Note: the PDK is modified. The flow below ran on IHP SG13G2 with a modified .lib file, in which the cells' delays, pin capacitances and power were randomly rescaled. The results are therefore not those of the original IHP SG13G2. The other PDK files (.lef, .gds, wire RC) are unchanged.

[src/rtl/store_buffer.sv]
// Circular store buffer: allocate at dispatch, write back from the LSU, commit from
// the ROB, drain committed stores to memory in order, and forward to younger loads.
module store_buffer #(
  parameter int SB_ENTRY    = 8,
  parameter int WORD_SIZE_P = 16,
  localparam int IW = $clog2(SB_ENTRY)
) (
  input  logic                   clk_i,
  input  logic                   reset_n_i,
  input  logic                   alloc_v_i,
  output logic                   alloc_ready_o,
  output logic [IW-1:0]          alloc_idx_o,
  input  logic                   wb_v_i,
  input  logic [IW-1:0]          wb_sb_dest_i,
  input  logic [WORD_SIZE_P-1:0] wb_addr_i,
  input  logic [WORD_SIZE_P-1:0] wb_data_i,
  input  logic                   commit_v_i,
  input  logic [WORD_SIZE_P-1:0] ld_addr_i,
  input  logic [IW-1:0]          ld_sb_num_i,
  output logic                   ld_bypass_valid_o,
  output logic [WORD_SIZE_P-1:0] ld_bypass_value_o,
  output logic                   mem_w_v_o,
  output logic [WORD_SIZE_P-1:0] mem_w_addr_o,
  output logic [WORD_SIZE_P-1:0] mem_w_data_o,
  input  logic                   mem_w_ready_i,
  input  logic                   mispredict_i,
  output logic [IW:0]            count_o
);

  logic [IW-1:0] head_q, head_d, tail_q, tail_d;
  logic [IW:0]   count_q, count_d;
  logic [SB_ENTRY-1:0] busy_q, busy_d, written_q, written_d, committed_q, committed_d;
  logic [SB_ENTRY-1:0][WORD_SIZE_P-1:0] addr_q, data_q;

  logic alloc_fire, wb_fire, drain_fire, found;
  logic [IW:0]   ccnt;
  logic [IW-1:0] idx, rng;

  assign alloc_ready_o = (count_q < (IW+1)'(SB_ENTRY));
  assign alloc_idx_o   = tail_q;
  assign count_o       = count_q;
  assign alloc_fire    = alloc_v_i && alloc_ready_o && !mispredict_i;
  assign wb_fire       = wb_v_i && busy_q[wb_sb_dest_i] && !mispredict_i;

  assign mem_w_v_o    = busy_q[head_q] && written_q[head_q] && committed_q[head_q];
  assign mem_w_addr_o = addr_q[head_q];
  assign mem_w_data_o = data_q[head_q];
  assign drain_fire   = mem_w_v_o && mem_w_ready_i;

  always_comb begin
    busy_d      = busy_q;
    written_d   = written_q;
    committed_d = committed_q;
    head_d      = head_q;
    tail_d      = tail_q;
    count_d     = count_q;
    found       = 1'b0;
    ccnt        = '0;
    idx         = '0;
    // Busy entries are contiguous from head, so the first uncommitted one is the oldest.
    if (commit_v_i) begin
      for (int k = 0; k < SB_ENTRY; k++) begin
        idx = head_q + IW'(k);
        if (!found && busy_q[idx] && !committed_q[idx]) begin
          committed_d[idx] = 1'b1;
          found            = 1'b1;
        end
      end
    end
    if (wb_fire) written_d[wb_sb_dest_i] = 1'b1;
    for (int i = 0; i < SB_ENTRY; i++)
      ccnt = ccnt + (IW+1)'(busy_q[i] & committed_d[i]);
    if (drain_fire) begin
      busy_d[head_q]      = 1'b0;
      written_d[head_q]   = 1'b0;
      committed_d[head_q] = 1'b0;
      head_d              = head_q + 1'b1;
    end
    if (mispredict_i) begin
      busy_d  = busy_d & committed_d;
      tail_d  = head_q + ccnt[IW-1:0];
      count_d = ccnt - (IW+1)'(drain_fire);
    end else begin
      if (alloc_fire) begin
        busy_d[tail_q]      = 1'b1;
        written_d[tail_q]   = 1'b0;
        committed_d[tail_q] = 1'b0;
        tail_d              = tail_q + 1'b1;
      end
      count_d = count_q + (IW+1)'(alloc_fire) - (IW+1)'(drain_fire);
    end
  end

  // Forwarding window is [head, ld_sb_num); later hits override, leaving the youngest.
  always_comb begin
    ld_bypass_valid_o = 1'b0;
    ld_bypass_value_o = '0;
    rng               = ld_sb_num_i - head_q;
    for (int k = 0; k < SB_ENTRY; k++) begin
      if (IW'(k) < rng && busy_q[head_q + IW'(k)] && written_q[head_q + IW'(k)] &&
          addr_q[head_q + IW'(k)] == ld_addr_i) begin
        ld_bypass_valid_o = 1'b1;
        ld_bypass_value_o = data_q[head_q + IW'(k)];
      end
    end
  end

  always_ff @(posedge clk_i or negedge reset_n_i) begin
    if (!reset_n_i) begin
      head_q      <= '0;
      tail_q      <= '0;
      count_q     <= '0;
      busy_q      <= '0;
      written_q   <= '0;
      committed_q <= '0;
    end else begin
      head_q      <= head_d;
      tail_q      <= tail_d;
      count_q     <= count_d;
      busy_q      <= busy_d;
      written_q   <= written_d;
      committed_q <= committed_d;
    end
  end

  // Payload is qualified by the written bit, so it needs no reset.
  always_ff @(posedge clk_i) begin
    if (wb_fire) begin
      addr_q[wb_sb_dest_i] <= wb_addr_i;
      data_q[wb_sb_dest_i] <= wb_data_i;
    end
  end

endmodule

[config.mk]
export PLATFORM = ihp-sg13g2
export DESIGN_NAME = store_buffer
export DESIGN_NICKNAME = d
export VERILOG_FILES = /design/src/rtl/store_buffer.sv
export SDC_FILE = /design/constraint.sdc
export NUM_CORES = 1
export LEC_CHECK = 0
export ABC_AREA = 1
export BUFFER_PORTS_ARGS = -buffer_cell sg13g2_buf_4
export CAP_MARGIN = 20
export CORE_UTILIZATION = 45
export DETAILED_ROUTE_END_ITERATION = 12
export LIB_FILES = /design/modified/sg13g2_stdcell_typ_1p20V_25C.lib
export PLACE_DENSITY_LB_ADDON = 0.1
export REMOVE_ABC_BUFFERS = 1
export SLEW_MARGIN = 20
export SYNTH_ARGS = -nofsm -noshare
export SYNTH_HDL_FRONTEND = slang
export SYNTH_SLANG_ARGS = --single-unit
[constraint.sdc]
create_clock -name clk_i -period 5.45 [get_ports clk_i]
set_input_delay 0 -clock clk_i [delete_from_list [all_inputs] [get_ports clk_i]]
set_output_delay 0 -clock clk_i [all_outputs]
set_load 0.1 [all_outputs]
[ihp-sg13g2_excerpts/config.mk]
# Some lines of ihp-sg13g2/config.mk
# A value set with ?= is a default, which the design's own settings replace.
export DONT_USE_CELLS += \
sg13g2_lgcp_1 \
sg13g2_sighold \
sg13g2_slgcp_1 \
sg13g2_dfrbp_2
export IO_PLACER_V ?= Metal2
export IO_PLACER_H ?= Metal3
export MIN_ROUTING_LAYER    ?= Metal2
export MAX_ROUTING_LAYER    ?= Metal5
[ihp-sg13g2_excerpts/tech.lef]
# Some lines of ihp-sg13g2/lef/sg13g2_tech.lef
LAYER Metal1
  TYPE ROUTING ;
  DIRECTION HORIZONTAL ;
  PITCH 0.42 ;
  WIDTH 0.16 ;
END Metal1
LAYER Metal2
  TYPE ROUTING ;
  DIRECTION VERTICAL ;
  PITCH 0.48 ;
  WIDTH 0.20 ;
END Metal2
LAYER Metal3
  TYPE ROUTING ;
  DIRECTION HORIZONTAL ;
  PITCH 0.42 ;
  WIDTH 0.20 ;
END Metal3
LAYER Metal4
  TYPE ROUTING ;
  DIRECTION VERTICAL ;
  PITCH 0.48 ;
  WIDTH 0.20 ;
END Metal4
LAYER Metal5
  TYPE ROUTING ;
  DIRECTION HORIZONTAL ;
  PITCH 0.42 ;
  WIDTH 0.20 ;
END Metal5
# Some lines of ihp-sg13g2/lef/sg13g2_stdcell.lef
SITE CoreSite
  CLASS CORE ;
  SIZE 0.48 BY 3.78 ;
END CoreSite
[ihp-sg13g2_excerpts/setRC.tcl]
# Some lines of ihp-sg13g2/setRC.tcl
# Resistance in kohm and capacitance in pF, per um of wire. Final timing uses extracted values instead.
set_layer_rc -layer Metal2 -resistance 2.53519E-03 -capacitance 1.69121E-04
set_layer_rc -layer Metal3 -resistance 1.54329E-03 -capacitance 1.82832E-04
set_layer_rc -layer Metal4 -resistance 6.31424E-04 -capacitance 1.66454E-04
set_layer_rc -layer Metal5 -resistance 6.84051E-04 -capacitance 8.57431E-05
set_wire_rc -signal -resistance 2.07259E-03 -capacitance 1.73072E-04
set_wire_rc -clock -resistance 2.48603E-03 -capacitance 1.44812E-04
[ihp-sg13g2_excerpts/modified/cells.lib]
/* modified .lib (not the original values) */
/* An excerpt, not the whole library; the values are the modified ones that the flow read. It holds,
   for a selection of cell families, the type with the most total area after synthesis of run 1.
   Some cells of the worst setup path after synthesis of run 1 are included. Some of that path's
   arcs have their delay table, with only the index points near the path's slews and loads. Where
   several tables fit an arc's edges, the slowest sets its delay; tables that set no delay on this
   path are left out. The other tables are samples, cut to their first index points. Other cells,
   attributes and tables are omitted. */
/* /design/modified/sg13g2_stdcell_typ_1p20V_25C.lib (modified) */
library (sg13g2_stdcell_typ_1p20V_25C) {
  delay_model : table_lookup;
  capacitive_load_unit (1,pf);
  leakage_power_unit : "1pW";
  time_unit : "1ns";
  voltage_unit : "1V";
  nom_voltage : 1.2;
  power_lut_template (POWER_7x7ds1) {
    variable_1 : input_transition_time;
    variable_2 : total_output_net_capacitance;
  }
  lu_table_template (TIMING_DELAY_7x7ds1) {
    variable_1 : input_net_transition;
    variable_2 : total_output_net_capacitance;
  }
  power_lut_template (passive_POWER_7x1ds1) {
    variable_1 : input_transition_time;
  }
  cell (sg13g2_a21oi_1) {
    area : 9.072;
    cell_leakage_power : 95.0159;
    pin (Y) {
      direction : "output";
      function : "!((A1*A2)+B1)";
      timing () {
        related_pin : "A1";
        timing_sense : negative_unate;
        timing_type : combinational;
        cell_rise (TIMING_DELAY_7x7ds1) {
          index_1 ("0.0186, 0.0966");
          index_2 ("0.001, 0.0234");
          values ( \
            "0.0464411, 0.176916", \
            "0.0719213, 0.20905" \
          );
        }
      }
    }
    pin (A1) {
      direction : "input";
      capacitance : 0.00217002;
    }
    pin (A2) {
      direction : "input";
      capacitance : 0.00219563;
    }
    pin (B1) {
      direction : "input";
      capacitance : 0.00207237;
    }
  }
  cell (sg13g2_and2_1) {
    area : 9.072;
    cell_leakage_power : 118.345;
    pin (X) {
      direction : "output";
      function : "(A*B)";
      timing () {
        related_pin : "A";
        timing_sense : positive_unate;
        timing_type : combinational;
        cell_rise (TIMING_DELAY_7x7ds1) {
          index_1 ("0.0186, 0.0966");
          index_2 ("0.001, 0.0234, 0.039");
          values ( \
            "0.0411044, 0.0837508, 0.110847", \
            "0.0610621, 0.104312, 0.131361" \
          );
        }
      }
    }
    pin (A) {
      direction : "input";
      capacitance : 0.0020849;
    }
    pin (B) {
      direction : "input";
      capacitance : 0.00207962;
    }
  }
  cell (sg13g2_buf_1) {
    area : 7.2576;
    cell_leakage_power : 49.6426;
    pin (X) {
      direction : "output";
      function : "A";
      timing () {
        related_pin : "A";
        timing_sense : positive_unate;
        timing_type : combinational;
        cell_rise (TIMING_DELAY_7x7ds1) {
          index_1 ("0.0186, 0.0966");
          index_2 ("0.0234, 0.039");
          values ( \
            "0.0910989, 0.125524", \
            "0.11789, 0.152371" \
          );
        }
      }
    }
    pin (A) {
      direction : "input";
      capacitance : 0.00165227;
    }
  }
  cell (sg13g2_dfrbpq_1) {
    area : 48.9888;
    cell_leakage_power : 357.361;
    pin (Q) {
      direction : "output";
      function : "IQ";
      timing () {
        related_pin : "CLK";
        timing_sense : non_unate;
        timing_type : rising_edge;
        cell_rise (TIMING_DELAY_7x7ds1) {
          index_1 ("0.0186, 0.0966");
          index_2 ("0.001, 0.0234");
          values ( \
            "0.148496, 0.210478", \
            "0.184189, 0.246717" \
          );
        }
      }
    }
    pin (CLK) {
      direction : "input";
      capacitance : 0.00232653;
      internal_power () {
        rise_power (passive_POWER_7x1ds1) {
          index_1 ("0.0186, 0.0966, 0.174");
          values ( \
            "0.00729089, 0.00703593, 0.00705335" \
          );
        }
      }
    }
    pin (D) {
      direction : "input";
      capacitance : 0.00119248;
    }
    pin (RESET_B) {
      direction : "input";
      capacitance : 0.00427279;
    }
    ff (IQ,IQN) {
      clear : "RESET_B'";
      clocked_on : "CLK";
      next_state : "D";
    }
  }
  cell (sg13g2_inv_1) {
    area : 5.4432;
    cell_leakage_power : 42.8422;
    pin (Y) {
      direction : "output";
      function : "!(A)";
      timing () {
        related_pin : "A";
        timing_sense : negative_unate;
        timing_type : combinational;
        cell_rise (TIMING_DELAY_7x7ds1) {
          index_1 ("0.0186, 0.0966");
          index_2 ("0.001, 0.0234, 0.039");
          values ( \
            "0.0172743, 0.0713134, 0.107635", \
            "0.0334601, 0.106998, 0.144767" \
          );
        }
      }
    }
    pin (A) {
      direction : "input";
      capacitance : 0.00237998;
    }
  }
  cell (sg13g2_mux2_1) {
    area : 18.144;
    cell_leakage_power : 177.364;
    pin (X) {
      direction : "output";
      function : "(!S*A0)+(S*A1)";
      timing () {
        related_pin : "A0";
        timing_sense : positive_unate;
        timing_type : combinational;
        cell_rise (TIMING_DELAY_7x7ds1) {
          index_1 ("0.0186, 0.0966, 0.174");
          index_2 ("0.001, 0.0234, 0.039");
          values ( \
            "0.0489904, 0.092782, 0.120308", \
            "0.0710123, 0.11501, 0.142596", \
            "0.0859981, 0.13055, 0.158224" \
          );
        }
      }
    }
    pin (A0) {
      direction : "input";
      capacitance : 0.00264152;
    }
    pin (A1) {
      direction : "input";
      capacitance : 0.00274038;
    }
    pin (S) {
      direction : "input";
      capacitance : 0.00479779;
    }
  }
  cell (sg13g2_nand2_1) {
    area : 7.2576;
    cell_leakage_power : 49.5598;
    pin (Y) {
      direction : "output";
      function : "!(A*B)";
      internal_power () {
        related_pin : "B";
        rise_power (POWER_7x7ds1) {
          index_1 ("0.0186, 0.0966, 0.174");
          index_2 ("0.001, 0.0234");
          values ( \
            "0.0020716, 0.00222829", \
            "0.00190959, 0.00208372", \
            "0.00203314, 0.00201823" \
          );
        }
      }
    }
    pin (A) {
      direction : "input";
      capacitance : 0.00253962;
    }
    pin (B) {
      direction : "input";
      capacitance : 0.00262075;
    }
  }
  cell (sg13g2_nand4_1) {
    area : 10.8864;
    pin (Y) {
      direction : "output";
      function : "!(A*B*C*D)";
      timing () {
        related_pin : "D";
        timing_sense : negative_unate;
        timing_type : combinational;
        cell_fall (TIMING_DELAY_7x7ds1) {
          index_1 ("0.0966, 0.174");
          index_2 ("0.001, 0.0234");
          values ( \
            "0.090299, 0.240688", \
            "0.104995, 0.260152" \
          );
        }
      }
    }
    pin (A) {
      direction : "input";
      capacitance : 0.00252651;
    }
    pin (B) {
      direction : "input";
      capacitance : 0.0026491;
    }
    pin (C) {
      direction : "input";
      capacitance : 0.00266558;
    }
    pin (D) {
      direction : "input";
      capacitance : 0.00263942;
    }
  }
  cell (sg13g2_nor2_1) {
    area : 7.2576;
    cell_leakage_power : 38.974;
    pin (Y) {
      direction : "output";
      function : "!(A+B)";
      timing () {
        related_pin : "B";
        timing_sense : negative_unate;
        timing_type : combinational;
        cell_fall (TIMING_DELAY_7x7ds1) {
          index_1 ("0.0186, 0.0966");
          index_2 ("0.001, 0.0234, 0.039");
          values ( \
            "0.0146989, 0.0494062, 0.0725014", \
            "0.0289417, 0.0802533, 0.105318" \
          );
        }
      }
    }
    pin (A) {
      direction : "input";
      capacitance : 0.0026758;
    }
    pin (B) {
      direction : "input";
      capacitance : 0.00256877;
    }
  }
  cell (sg13g2_o21ai_1) {
    area : 9.072;
    cell_leakage_power : 60.7872;
    pin (Y) {
      direction : "output";
      function : "!((A1+A2)*B1)";
      timing () {
        related_pin : "A2";
        timing_sense : negative_unate;
        timing_type : combinational;
        cell_rise (TIMING_DELAY_7x7ds1) {
          index_1 ("0.0186, 0.0966");
          index_2 ("0.001, 0.0234, 0.039, 0.0648, 0.108, 0.18");
          values ( \
            "0.0385993, 0.1428, 0.213666, 0.330731, 0.526188, 0.85202", \
            "0.0580123, 0.166315, 0.237413, 0.354556, 0.550462, 0.876262" \
          );
        }
      }
      internal_power () {
        related_pin : "B1";
        rise_power (POWER_7x7ds1) {
          index_1 ("0.0186, 0.0966");
          index_2 ("0.001, 0.0234");
          values ( \
            "0.00162257, 0.00211461", \
            "0.00147563, 0.00188848" \
          );
        }
      }
    }
    pin (A1) {
      direction : "input";
      capacitance : 0.00357384;
    }
    pin (A2) {
      direction : "input";
      capacitance : 0.00354104;
    }
    pin (B1) {
      direction : "input";
      capacitance : 0.00340221;
    }
  }
  cell (sg13g2_or2_1) {
    area : 9.072;
    pin (X) {
      direction : "output";
      function : "(A+B)";
      timing () {
        related_pin : "A";
        timing_sense : positive_unate;
        timing_type : combinational;
        cell_fall (TIMING_DELAY_7x7ds1) {
          index_1 ("0.0186, 0.0966");
          index_2 ("0.001, 0.0234, 0.039");
          values ( \
            "0.0612007, 0.103868, 0.127647", \
            "0.0805781, 0.123788, 0.147588" \
          );
        }
      }
    }
    pin (A) {
      direction : "input";
      capacitance : 0.00274031;
    }
    pin (B) {
      direction : "input";
      capacitance : 0.0025498;
    }
  }
  cell (sg13g2_or4_1) {
    area : 14.5152;
    cell_leakage_power : 94.3228;
    pin (X) {
      direction : "output";
      function : "(A+B+C+D)";
    }
    pin (A) {
      direction : "input";
      capacitance : 0.00287251;
    }
    pin (B) {
      direction : "input";
      capacitance : 0.00277184;
    }
    pin (C) {
      direction : "input";
      capacitance : 0.00273547;
    }
    pin (D) {
      direction : "input";
      capacitance : 0.00264434;
    }
  }
  cell (sg13g2_tiehi) {
    area : 7.2576;
    cell_leakage_power : 44.1302;
    pin (L_HI) {
      direction : "output";
      function : "1";
    }
  }
  cell (sg13g2_xnor2_1) {
    area : 14.5152;
    cell_leakage_power : 126.599;
    pin (Y) {
      direction : "output";
      function : "!(A^B)";
      timing () {
        related_pin : "B";
        timing_sense : positive_unate;
        timing_type : combinational;
        when : "A";
        cell_rise (TIMING_DELAY_7x7ds1) {
          index_1 ("0.6408, 1.263");
          index_2 ("0.001, 0.0234");
          values ( \
            "0.195765, 0.274971", \
            "0.251286, 0.342982" \
          );
        }
      }
    }
    pin (A) {
      direction : "input";
      capacitance : 0.00427256;
    }
    pin (B) {
      direction : "input";
      capacitance : 0.00386712;
    }
  }
}
The following results are with the modified .lib, not the original.
# Cells and area after synthesis of run 1, for the excerpt's cell types
# lib_cell count total_area_um2
set synth_cell_usage {}
lappend synth_cell_usage {dfrbpq_1 290 14206.8}
lappend synth_cell_usage {o21ai_1 815 7393.7}
lappend synth_cell_usage {nand2_1 768 5573.8}
lappend synth_cell_usage {nor2_1 548 3977.2}
lappend synth_cell_usage {inv_1 484 2634.5}
lappend synth_cell_usage {a21oi_1 211 1914.2}
lappend synth_cell_usage {buf_1 259 1879.7}
lappend synth_cell_usage {xnor2_1 49 711.2}
lappend synth_cell_usage {mux2_1 19 344.7}
lappend synth_cell_usage {nand4_1 22 239.5}
lappend synth_cell_usage {and2_1 18 163.3}
lappend synth_cell_usage {or4_1 5 72.6}
lappend synth_cell_usage {or2_1 3 27.2}
lappend synth_cell_usage {tiehi 1 7.3}
lappend synth_cell_usage {{other types (23)} 542 6258.0}
lappend synth_cell_usage {total 4034 45403.7}

# Slew, load and delay along the worst setup path after synthesis of run 1
# No wires, ideal clock.
dict set report synth_launch {
  path_type {flip-flop to output port}
  launch_clock_arrival_ns 0.0000
}
# lib_cell arc edges input_transition_ns fanout load_cap_pF arc_delay_ns
set synth_arcs {}
lappend synth_arcs {dfrbpq_1 {CLK -> Q} {rise -> rise} 0.0000 1 0.0127 0.1722}
lappend synth_arcs {buf_16 {A -> X} {rise -> rise} 0.0588 4 0.0419 0.0660}
lappend synth_arcs {buf_16 {A -> X} {rise -> rise} 0.0207 10 0.0332 0.0500}
lappend synth_arcs {buf_8 {A -> X} {rise -> rise} 0.0176 10 0.0309 0.0530}
lappend synth_arcs {buf_1 {A -> X} {rise -> rise} 0.0227 10 0.0250 0.0961}
lappend synth_arcs {buf_2 {A -> X} {rise -> rise} 0.0870 10 0.0300 0.1058}
lappend synth_arcs {buf_2 {A -> X} {rise -> rise} 0.0574 10 0.0301 0.0945}
lappend synth_arcs {o21ai_1 {A1 -> Y} {rise -> fall} 0.0572 1 0.0023 0.0433}
lappend synth_arcs {inv_1 {A -> Y} {fall -> rise} 0.0253 2 0.0075 0.0348}
lappend synth_arcs {o21ai_1 {A2 -> Y} {rise -> fall} 0.0331 2 0.0058 0.0426}
lappend synth_arcs {o21ai_1 {A2 -> Y} {fall -> rise} 0.0382 2 0.1039 0.5136}
lappend synth_arcs {xnor2_1 {B -> Y} {rise -> rise} 0.6783 1 0.0028 0.2054}
lappend synth_arcs {nand4_1 {D -> Y} {rise -> fall} 0.1468 1 0.0028 0.1118}
lappend synth_arcs {or2_1 {A -> X} {fall -> fall} 0.0732 1 0.0025 0.0777}
lappend synth_arcs {or4_1 {D -> X} {fall -> fall} 0.0182 1 0.0033 0.0988}
lappend synth_arcs {o21ai_1 {A2 -> Y} {fall -> rise} 0.0286 2 0.0052 0.0607}
lappend synth_arcs {nand2_1 {A -> Y} {rise -> fall} 0.0604 1 0.0016 0.0376}
lappend synth_arcs {buf_1 {A -> X} {fall -> fall} 0.0253 7 0.0169 0.0749}
lappend synth_arcs {buf_2 {A -> X} {fall -> fall} 0.0481 10 0.0250 0.0848}
lappend synth_arcs {nor2_1 {B -> Y} {fall -> rise} 0.0404 1 0.0026 0.0346}
lappend synth_arcs {nor3_1 {C -> Y} {rise -> fall} 0.0352 1 0.0025 0.0218}
lappend synth_arcs {nor2_1 {B -> Y} {fall -> rise} 0.0254 1 0.0026 0.0316}
lappend synth_arcs {nor2_1 {B -> Y} {rise -> fall} 0.0280 1 0.0033 0.0203}
lappend synth_arcs {o21ai_1 {A2 -> Y} {fall -> rise} 0.0182 1 0.1000 0.4899}
dict set report synth_path_end {
  arrival_ns 2.6216
  t_required_ns 5.4500
  slack_ns 2.8284
}

The following results are with the modified .lib, not the original.
==> run summary, run 1 <==
In this run the remaining antenna-violating nets after routing total 0. The number of top-level design ports is 119. The global router's overall resource usage came out at 11.78%.

The Metal4 routed wirelength is 5554 um. The slew of the pin with the lowest slew margin came out at 0.5221 ns. The worst reg2reg path startpoint is head_q[2]$_DFFE_PN0P_.

The arrival time at the worst endpoint came out at 3.16 ns. Synthesis inferred 290 register bits. The largest area contributor in the synthesized netlist is dfrbpq_1.

The share of post-route cells with drive strength above 1 is 6.057%. TritonCTS built the clock tree. In this run the horizontal extent of the chip is 352.7 um. Of all nets on the critical path, the largest fanout is 8. The die boundary height is 352.7 um. After detailed routing, the average wire length per cell comes to 25.01 um. The effective utilization at floorplan is 45.61%. The wire length on Metal3 is 52880 um. The required time of the critical path came out at 5.45 ns. The largest clock skew in the final design is 0.003238 ns. The root buffer cell chosen for the clock tree is buf_16. The routed layout has 26554 vias. The post-synth design cell area is 0.04541 sq mm.

VDD sags by at most 7.550 mV. Compared with the post-synthesis result, the final layout area differs by 13.61%. Averaged over all synthesized cells, the footprint is 11.26 sq um. Following the worst setup path forward leads to its endpoint at ld_bypass_value_o[0]. The global-route congestion overflow total is 0. The tool flagged a number of max-cap violations equal to 0.

The die footprint is 0.1244 sq mm. The total iterations of the first detailed-routing run is 5. For this run, design rule violations remaining after detail routing come to 0.

The core utilization of the finished layout came out at 51.82%. After synthesis, the cell types taking the most area are dfrbpq_1, o21ai_1, nand2_1. The static leakage came out at 2294 nW. The first-iteration detailed-routing DRC count is 1504.

The count of final hold-check violations came out at 0. Using the TritonRoute via totals, the vias-per-cell ratio works out to 5.849. The share of the cycle needed by the critical path after routing is 57.98%. The net count of the finished layout came out at 4599. The most used flip-flop cell after synthesis is dfrbpq_1. The design received a total of 0 well taps at floorplan. The number of antenna violations at the first check in global routing is 0.

Sorting the synthesized cells by how often they occur yields o21ai_1, nand2_1, nor2_1. The critical path startpoint is head_q[0]$_DFFE_PN0P_. STA classifies the critical path startpoint as a register.

The clock transition at the register clock pins on the worst setup and hold paths after CTS is 0.02 ns. The final critical delay including setup and external delays came out at 3.160 ns. The worst setup path is captured at an output pin. The first global-routing pass estimated 171200 um of wire.

Among all cell types in the netlist, the one instantiated most often is o21ai_1. The Metal2 wire length is 54840 um. Final hold analysis gives a worst-case slack of 0.04964 ns.

The worst hold path passes through 5 cells. The total power consumption of the routed design is 10.71 mW. The cell with the biggest individual delay on the critical path is dfrbpq_1.

The final weighted congestion in routability-driven placement came out at 0.5329. CTS saw 290 sinks. The largest incremental delay on the critical path is 0.28 ns.

The H-tree was split into 3 levels. Timing would allow up to 316.5 MHz. In this run the core area contains 83 standard-cell rows.

By startpoint and endpoint, the worst setup path is classified as reg -> out. The via count of the first global-routing pass is 25367. The warning count from the yosys run came out at 1. Port buffering added 118 buffers.

The path depth of the worst reg2reg path came out at 36. The tightest slew margin relative to the limit came out at 79.18%. The reg-to-reg setup timing slack came out at 2.60 ns.

The total CTS buffers is 46. The worst register-to-register path ends at alloc_idx_o[2]$_DFFE_PN0P_. For this design the ratio of total power to cell area is 207.7 mW/mm^2. The area share of the largest cell type after synthesis is 31.29%.

The final count of negative-setup-slack endpoints is 0. The maximum clock path buffer count came out at 3. The core area is 0.09954 sq mm. The flow ran to the end, and the final reports show no timing, DRC or antenna violations. The worst hold path belongs to the class in -> reg.

Summed over all layers, the routed wires come to 113500 um. Setup repair after global routing left no endpoint under its margin. The count of mapped cells out of synthesis came out at 4034. The max-fanout violation count is 0.

Counting stages on the worst path, the most repeated cell is buf_1. After synthesis, the netlist uses 37 different library cells. The final count of pins violating max slew is 0.

The pin count of the biggest net entering global routing is 9. 0 antenna diodes ended up in the layout. The fraction of the yosys area taken by sequential cells came out at 31.29%.

Summed over all nets, the half-perimeter wirelength after detailed placement is 93750 um. The clock latency reported for the late side of the worst-skew pair came out at 0.20 ns.
## per-layer routing
metal,global-route usage [%],part of all wire (%),vias to the layer above
Metal1,-,-,13922
Metal2,27.35,48,11818
Metal3,20.13,47,792
Metal4,0.2485,4.9,22
Metal5,0,0.23,-
## placed cells by master, fill, tap and decap left out, drive strengths merged
master / instances
nor2: 604
xor2: 1
or4: 5
inv: 495
or2: 3
nor2b: 36
a21o: 89
nor3: 86
xnor2: 49
nand2b: 44
dfrbpq: 290
nand4: 22
nand3b: 3
a21oi: 211
and2: 18
buf: 556
o21ai: 815
tiehi: 256
nand3: 26
mux2: 19
dlygate4sd3: 34
a221oi: 31
and4: 1
nand2: 781
a22oi: 45
nor4: 20
## worst max-delay path: cells and delay by family (launching register included)
family	cells	cell delay, ns
flops	1	0.28
compound gates	6	0.51
buf+inv	14	1.72
simple gates	6	0.43
## worst min path at each step
stage                                from                      to
after global routing            alloc_v_i     busy_q[7]$_DFF_PN0_
final                     wb_sb_dest_i[2]  written_q[4]$_DFF_PN0_
after detailed placement    wb_addr_i[12]    addr_q[76]$_DFFE_PP_
after CTS                       alloc_v_i     busy_q[7]$_DFF_PN0_
after global placement       wb_addr_i[4]    addr_q[68]$_DFFE_PP_
after floorplan              mispredict_i     busy_q[7]$_DFF_PN0_
## state kept, by name, summed over array words and instances (netlist names)
| register | count |
|---|---|
| committed_q | 8 |
| data_q | 128 |
| count_o | 4 |
| busy_q | 8 |
| head_q | 3 |
| alloc_idx_o | 3 |
| written_q | 8 |
| addr_q | 128 |
## cell families (layout without fill, tap and decap cells)
kind of cell           after synthesis  after routing  synth area share [%]
flip-flops                         290            290                 31.29
AND/OR/NAND/NOR                   1649           1649                 28.60
other                                1            256               0.01598
buffers and inverters              834           1085                 12.68
multiplexers                        19             19                0.7593
XOR/XNOR                            50             50                 1.598
AO/OA/AOI/OAI                     1191           1191                 25.06
## repair_timing
action | in CTS | in global routing
setup endpoints to repair | 0 | 0
resized for setup | 0 | 0
setup buffers | 0 | 0
hold endpoints to repair | 267 | 0
hold buffers | 34 | 0
## area by class of cell
class	count	area, sq um
multi-input combinational	2909	25430
fill	6240	47960
clock buffer	50	2268
timing repair buffer	540	5084
tie	256	1858
inverter	495	2736
sequential	290	14210
## through the flow
stage	setup TNS, ns	std cells	instance area (sq um)	setup WS, ns
6_report	0	4540	51590	2.290
5_1_grt	0	4540	51590	1.942
4_1_cts	0	4540	51590	2.280
3_3_place_gp	0	4456	48760	2.576
3_5_place_dp	0	4456	48760	2.530
2_1_floorplan	-93.30	3950	44240	-2.293
## where the power goes
| part | switching (mW) | internal [mW] |
|---|---|---|
| combinational | 3.93 | 1.93 |
| sequential | 0.308 | 2.65 |
| clock | 0.598 | 1.30 |
| total | 4.84 | 5.87 |
(Power assumes the default switching activity.)
==> inputs of run 2 (changes only) <==
Settings changed: ABC_AREA 1 to 0.
Clock period 5.45 ns to 3.1 ns, I/O delays scaled along.
The following results are with the modified .lib, not the original.
==> run 2 against run 1 <==
  * Hold slack improved by 0.0046 ns
  * Via count decreased by 30%
  * Routed wire length decreased by 12%
  * Synthesized area decreased by 2.3%
  * Largest power group unchanged
  * Die area decreased by 2.1%
  * Sequential power increased by 48%
  * Clock skew increased by 0.0014 ns
  * Register-to-register slack got worse by 2.2 ns
  * Synthesized cell count decreased by 41%
  * Non-clock buffer count decreased by 150
==> run summary, run 2 <==
The power density over the cells is 248.5 mW/mm^2 (+20%). The critical path in this run is classified as reg -> out. The wire length per cell after detailed routing is 35.79 um (+43%). The die boundary height is 349.0 um (-1.0%).

The worst hold slack is 0.05428 ns (+0.004642 ns). The number of top-level design ports came out at 119 (unchanged). The average cell area after synthesis is 18.56 sq um (+65%).

The count of standard-cell rows is 82 (-1.2%). The wire length reported by the detailed router was 99510 um (-12%). The CTS sink count was 290 (unchanged). The die footprint came out at 0.1218 sq mm (-2.1%). In the final layout, the registers with the most flip-flops are addr_q (128), data_q (128). The number of antenna violations at the first check in global routing came out at 0 (unchanged). The largest total area in the synthesized netlist belongs to mux2_1.

The post-synth design cell area is 0.04437 sq mm (-2.3%). The maximum fanout along the worst path came out at 8 (unchanged). The count of mapped cells out of synthesis is 2391 (-41%). In this run the worst hold path is classified as in -> reg. Setup repair after global routing left no endpoint under its margin. The post-route worst setup slack is 0.3174 ns (-1.973 ns). The register area is 0.01421 sq mm (unchanged).

The number of instances in the placed design was 2691 (-40%). The first-iteration detailed-routing DRC count came to 1021 (-32%). The clock transition at the register clock pins on the worst setup and hold paths after CTS is 0.02 ns (about the same).

The count of cell types in the netlist is 40 (+8.1%). The area occupied by multi-input gates is 0.02714 sq mm (+6.7%). Leaving out fill and tap cells, the most frequent cell in the layout is mux2_1. The largest clock skew in the final design is 0.004595 ns (+0.001357 ns).

The arrival time at the worst endpoint is 2.78 ns (-0.38 ns). The count of final hold-check violations was 0 (unchanged). The share of post-route cells with drive strength above 1 is 7.266% (+1.2 points).

The clock latency reported for the late side of the worst-skew pair came out at 0.20 ns (about the same). In this run the clock root is driven by a buf_16. By count the netlist is led by mux2_1, dfrbpq_1, buf_1.

The worst setup timing slack at the placement stage came out at 0.3773 ns (-2.153 ns). The effective utilization at floorplan came out at 45.67% (+0.052 points). The final critical delay including setup and external delays came out at 2.783 ns. The well tap count came out at 0 (unchanged). The max-fanout violation count came out at 0 (unchanged). The fill cell instance count of the final layout was 5377 (-14%).

The via count of the first global-routing pass came out at 19502 (-23%). The final count of negative-setup-slack endpoints is 0 (unchanged). The area share of the largest cell type after synthesis is 36.15% (+4.9 points). The overall die width came out at 349.0 um (-1.0%). The run finished with clean final reports. The count of antenna-violating nets left after detailed routing is 0 (unchanged). The reg-to-reg setup timing slack was 0.37 ns (-2.23 ns). The global-route wire length before repair is 148000 um (-14%).

The final weighted congestion in routability-driven placement is 0.5020 (-5.8%). The worst setup path is captured at an output pin. mux2_1 is the most common cell in the netlist.

The required time of the critical path is 3.10 ns (-2.35 ns). The number of H-tree branching levels is 3 (unchanged). The warning count from the yosys run was 1 (unchanged). The DRC violation count after routing is 0 (unchanged). The total iterations of the first detailed-routing run was 6 (+1). The antenna diode count is 0 (unchanged).

The static leakage came out at 2422 nW (+5.6%). The share of the cycle needed by the critical path after routing came out at 89.76%. The quantity of I/O buffers inserted on ports is 118 (unchanged). The highest attainable clock frequency came out at 359.4 MHz. The maximum clock path buffer count came out at 3 (unchanged). Among all flip-flop cells after synthesis, the most frequent one is dfrbpq_1.

The core area is 0.09715 sq mm (-2.4%). The pin count of the biggest net entering global routing was 9 (unchanged). The final count of pins violating max slew came out at 0 (unchanged).

In the layout the commonest cells are mux2_1, dfrbpq_1, tiehi. The slew of the pin with the lowest slew margin is 0.5006 ns (-0.02145 ns). The tightest slew margin relative to the limit came out at 80.03% (+0.86 points). The average via count per standard cell is 6.666 (+14%). The total number of vias is 18532 (-30%).

TritonCTS built the clock tree. The count of state elements after synthesis is 290 (unchanged). The total CTS buffers is 46 (unchanged). The HPWL after detailed placement is 78750 um (-16%). The global router's overall resource usage came out at 10.49% (-1.3 points). In the post-synthesis netlist, the biggest area contributors are mux2_1, dfrbpq_1, mux4_1. The area added between synthesis and finish is 11.87%. The max capacitance violation total is 0 (unchanged). The net count of the finished layout is 2838 (-38%). The fraction of the yosys area taken by sequential cells came to 32.02% (+0.73 points). The non-filler instance count after layout is 2780 (-39%). The global-route congestion overflow total came to 0 (unchanged). The largest voltage drop on the vdd net is 3.165 mV (-58%).

The worst setup path is launched from a register. The final setup TNS came out at 0 ns (unchanged).
==> run 2: cell types whose count changed in the layout (fill, tap and decap cells not counted), moves of 57 or more <==
cell / before / now
mux2_1: 19 / 884
o21ai_1: 815 / 82
nand2_1: 768 / 103
nor2_1: 548 / 71
inv_1: 484 / 22
buf_1: 388 / 220
a21oi_1: 211 / 91
a21o_1: 89 / 5
mux4_1: 0 / 76
xor2_1: 1 / 58
==> run 2: final cells by class <==
cell class	instances	area share, %
tie cells	256	3.744
repair buffers	390	8.116
multi-input cells	1771	54.68
clock buffers	50	4.570
clock inverters	1	0.01097
inverters	22	0.2522
flip-flops and latches	290	28.62
==> run 2: logic make-up (layout without fill, tap and decap cells) <==
kind of cell,after synthesis,count (layout),share of synthesized area (%)
AOI/OAI and AO/OA,206,206,4.506
other,1,256,0.01636
and+or+nand+nor,457,457,9.120
buffers and inverters,329,463,6.789
DFF,290,290,32.02
xor gates and xnor gates,146,146,4.777
muxes,962,962,42.77
==> run 2: where the power goes <==
group	switching [mW]	internal [mW]	total, mW
logic	2.42	2.23	4.65
registers	0.422	3.94	4.36
clock network	1.04	2.28	3.32
==> run 2: layer usage <==
metal	wire length, um	up-vias	share of wire (%)	GRT usage, %
Metal3	45850	429	46	17.42
Metal1	-	9345	-	-
Metal2	50270	8740	51	25.00
Metal4	3206	18	3.2	0.2248
Metal5	175	-	0.18	0
==> run 2: repair_timing <==
action / CTS / global route
setup endpoints to repair: 0 / 16
resized for setup: 0 / 8
endpoints found under the hold margin: 263 / 0
setup buffers: 0 / 4
hold buffers: 34 / 0
==> run 2: final timing paths <==
path	startpoint	to	cells after the start
max in group asynchronous	reset_n_i	written_q[5]$_DFF_PN0_	5
min in group asynchronous	reset_n_i	alloc_idx_o[0]$_DFFE_PN0P_	2
hold / removal	mispredict_i	alloc_idx_o[1]$_DFFE_PN0P_	4
setup reg to reg	head_q[1]$_DFFE_PN0P_	alloc_idx_o[2]$_DFFE_PN0P_	16
hold reg to reg	data_q[22]$_DFFE_PP_	data_q[22]$_DFFE_PP_	1
setup / recovery	head_q[1]$_DFFE_PN0P_	ld_bypass_value_o[4]	22
==> run 2: critical path, cell delays in order, from the launching register on <==
cell	delay, ns
dfrbpq_1	0.25
buf_1	0.16
buf_2	0.16
buf_1	0.17
buf_2	0.15
mux2_1	0.12
mux2_1	0.08
mux2_1	0.07
xnor2_1	0.09
nand4_1	0.12
nor4_1	0.12
nand4_1	0.15
buf_2	0.16
buf_2	0.11
mux2_1	0.09
nand2b_1	0.04
o21ai_1	0.06
mux2_1	0.06
nand2_1	0.04
o21ai_1	0.03
o21ai_1	0.04
a21oi_1	0.13
buf_4	0.17
==> run 2: through the flow <==
| step | power [mW] | area (sq um) | utilization (%) |
|---|---|---|---|
| after floorplan | 8.500 | 43330 | - |
| after global routing | 12.94 | 49630 | 51.09 |
| after global placement | 8.895 | 46760 | 48.13 |
| after CTS | 12.34 | 49590 | 51.04 |
| final | 12.34 | 49630 | 51.09 |
| after detailed placement | 8.955 | 46760 | 48.13 |
==> inputs of run 3 (changes only) <==
==> constraint.sdc (replaced) <==
create_clock -name clk_i -period 3.1 [get_ports clk_i]
set_input_delay 0.62 -clock clk_i [delete_from_list [all_inputs] [get_ports clk_i]]
set_output_delay 0.62 -clock clk_i [all_outputs]
set_load 0.1 [all_outputs]
The following results are with the modified .lib, not the original.
==> run 3 against run 2 <==
  * Hold slack better by 0.21 ns
  * Non-clock buffer count is 24 lower
  * Final cell count shrank 0.86%
  * Critical path depth down 6
  * Sequential power is essentially flat
  * Register-to-register slack worse by 0.21 ns
  * First-iteration DRC count is 2.5% higher
  * Sequential share of layout area grew 0.12 points
  * Combinational power about the same
  * Global-route usage rose by 0.097 points
  * Largest power group unchanged
==> run summary, run 3 (same netlist as run 2, synthesis figures left out) <==
The flow ran to the end, and the final reports show no timing, DRC or antenna violations. The type of the setup path with the least slack is reg -> reg. The maximum clock path buffer count was 3 (unchanged).

The area occupied by multi-input gates is 0.02720 sq mm (+0.23%). The count of antenna-violating nets left after detailed routing is 0 (unchanged). The total iterations of the first detailed-routing run was 5 (-1).

The wire length per cell after detailed routing is 36.40 um (+1.7%). The required time of the critical path came out at 3.19 ns (+0.09 ns). The number of top-level design ports is 119 (unchanged). The Metal4 routed wirelength is 2737 um (-15%).

The effective utilization at floorplan came to 45.67% (unchanged). The maximum fanout along the worst path came out at 8 (unchanged). The worst setup path is captured at a register. The total number of vias is 18355 (-0.96%).

The area growth from synthesis to layout is 11.41%. The worst hold slack is 0.2687 ns (+0.2144 ns). The core area was 0.09715 sq mm (unchanged). In this run the worst hold path is classified as reg -> reg. The well tap count came out at 0 (unchanged). The CTS sink count came out at 290 (unchanged).

The global-route wire length before repair came out at 149600 um (+1.1%). The detailed router used layers up to and including Metal5. The largest clock skew in the final design is 0.005656 ns (+0.001060 ns). The clock transition at the register clock pins on the worst setup and hold paths after CTS is 0.02 ns (about the same). The antenna diode count came out at 0 (unchanged). The power density over the cells came out at 250.4 mW/mm^2 (+0.76%). In the layout the commonest cells are mux2_1, dfrbpq_1, tiehi. The final count of negative-setup-slack endpoints came out at 0 (unchanged). The largest registers in the layout are addr_q (128), data_q (128). The max capacitance violation total is 0 (unchanged).

In this run the clock root is driven by a buf_16. The register area came to 0.01421 sq mm (about the same). The number of antenna violations at the first check in global routing came out at 0 (unchanged).

The wire length on Metal3 is 46720 um (+1.9%). The average via count per standard cell came to 6.660 (about the same). The static leakage came to 2431 nW (+0.38%). The clock latency reported for the late side of the worst-skew pair came to 0.20 ns (about the same). The type of element launching the critical path is a register. The cts-stage hold buffer count is 0 (-100%). The global-route congestion overflow total came out at 0 (unchanged). The number of H-tree branching levels was 3 (unchanged). The die footprint is 0.1218 sq mm (unchanged).

The slew of the pin with the lowest slew margin was 0.4405 ns (-0.06010 ns). The pin count of the biggest net entering global routing came out at 9 (unchanged). The total CTS buffers is 46 (unchanged).

The die boundary height is 349.0 um (unchanged). The HPWL after detailed placement came out at 79610 um (+1.1%). The highest attainable clock frequency was 340.5 MHz (-5.3%). The largest voltage drop on the vdd net is 3.688 mV (+17%). The final critical delay including setup and external delays came out at 2.937 ns (+0.1544 ns). The arrival time at the worst endpoint is 3.02 ns (+0.24 ns). The final weighted congestion in routability-driven placement was 0.4985 (-0.70%). The net count of the finished layout is 2814 (-0.85%). The core utilization of the finished layout came out at 50.88% (-0.21 points). The DRC violation count after routing is 0 (unchanged). The share of the cycle needed by the critical path after routing is 94.74% (+5.0 points). The first-iteration detailed-routing DRC count is 1047 (+2.5%). The quantity of I/O buffers inserted on ports is 118 (unchanged). The max-fanout violation count came out at 0 (unchanged).

The final count of pins violating max slew came out at 0 (unchanged). The global router's overall resource usage is 10.59% (+0.097 points). The fill cell instance count of the final layout is 5415 (+0.71%).

The count of standard-cell rows is 82 (unchanged). The tightest slew margin relative to the limit came out at 82.43% (+2.4 points). The via count of the first global-routing pass is 19712 (+1.1%). The overall die width was 349.0 um (unchanged). The count of final hold-check violations came out at 0 (unchanged). The Metal2 wire length is 50810 um (+1.1%).

TritonCTS built the clock tree. The wire length reported by the detailed router came out at 100300 um (+0.82%). The share of post-route cells with drive strength above 1 was 9.216% (+2.0 points). The library cell used most frequently in the layout, excluding fill and tap cells, is mux2_1.
run 3: critical path, cell delays in order (launching register included):
cell,delay (ns)
dfrbpq_2,0.23
buf_1,0.19
buf_1,0.23
mux4_1,0.16
nor2b_1,0.16
mux2_1,0.12
or2_1,0.08
o21ai_1,0.05
a221oi_1,0.25
a21oi_1,0.20
xor2_1,0.24
xnor2_1,0.22
a22oi_1,0.20
a221oi_1,0.17
a221oi_1,0.11
xnor2_1,0.13
mux2_1,0.08
run 3: path summary, 6_finish.rpt:
kind                       slack, ns                  start  cells past startpoint                          to
setup / recovery                0.16  head_q[0]$_DFFE_PN0P_                     16  alloc_idx_o[2]$_DFFE_PN0P_
hold / removal                  0.27   addr_q[87]$_DFFE_PP_                      1        addr_q[87]$_DFFE_PP_
setup reg to reg                0.16  head_q[0]$_DFFE_PN0P_                     16  alloc_idx_o[2]$_DFFE_PN0P_
hold reg to reg                 0.27   addr_q[87]$_DFFE_PP_                      1        addr_q[87]$_DFFE_PP_
max in group asynchronous       1.98              reset_n_i                      4       head_q[2]$_DFFE_PN0P_
min in group asynchronous       0.59              reset_n_i                      1        count_o[1]$_DFF_PN0_
run 3: power by group:
group          internal (mW)  total (mW)  switching [mW]
Combinational           2.24        4.68            2.44
Sequential              3.94        4.38           0.442
Clock                   2.28        3.32            1.04
run 3: per-stage QoR:
step | cell area, sq um | power, mW | setup TNS, ns | setup slack, ns | std cells
detailed placement | 46860 | 8.992 | 0 | 0.006660 | 2701
CTS | 49260 | 12.37 | 0 | 0.0005635 | 2754
floorplan | 43330 | 8.500 | -346.66 | -6.386 | 2339
global route | 49430 | 12.97 | -0.01129 | -0.01065 | 2756
global placement | 46860 | 8.930 | 0 | 0.005155 | 2701
finish | 49430 | 12.38 | 0 | 0.1630 | 2756
run 3: area by class of cell:
| cell class | count | area share, % |
|---|---|---|
| inverters | 22 | 0.2680 |
| tie cells | 256 | 3.759 |
| repair buffers | 366 | 7.591 |
| clock inverters | 1 | 0.01101 |
| multi-input cells | 1771 | 55.03 |
| clock buffers | 50 | 4.588 |
| flip-flops and latches | 290 | 28.75 |
run 3: metal layers:
layer,track usage [%],vias to the layer above
Metal1,-,9303
Metal2,24.75,8679
Metal3,17.99,362
Metal4,0.1868,11
Metal5,0,-
run 3: what timing repair did:
action | 4_1_cts | 5_1_grt
setup buffers | 2 | 2
gates resized for setup | 26 | 40
gates cloned | 0 | 0
pin swaps | 4 | 6
endpoints found under the setup margin | 16 | 16
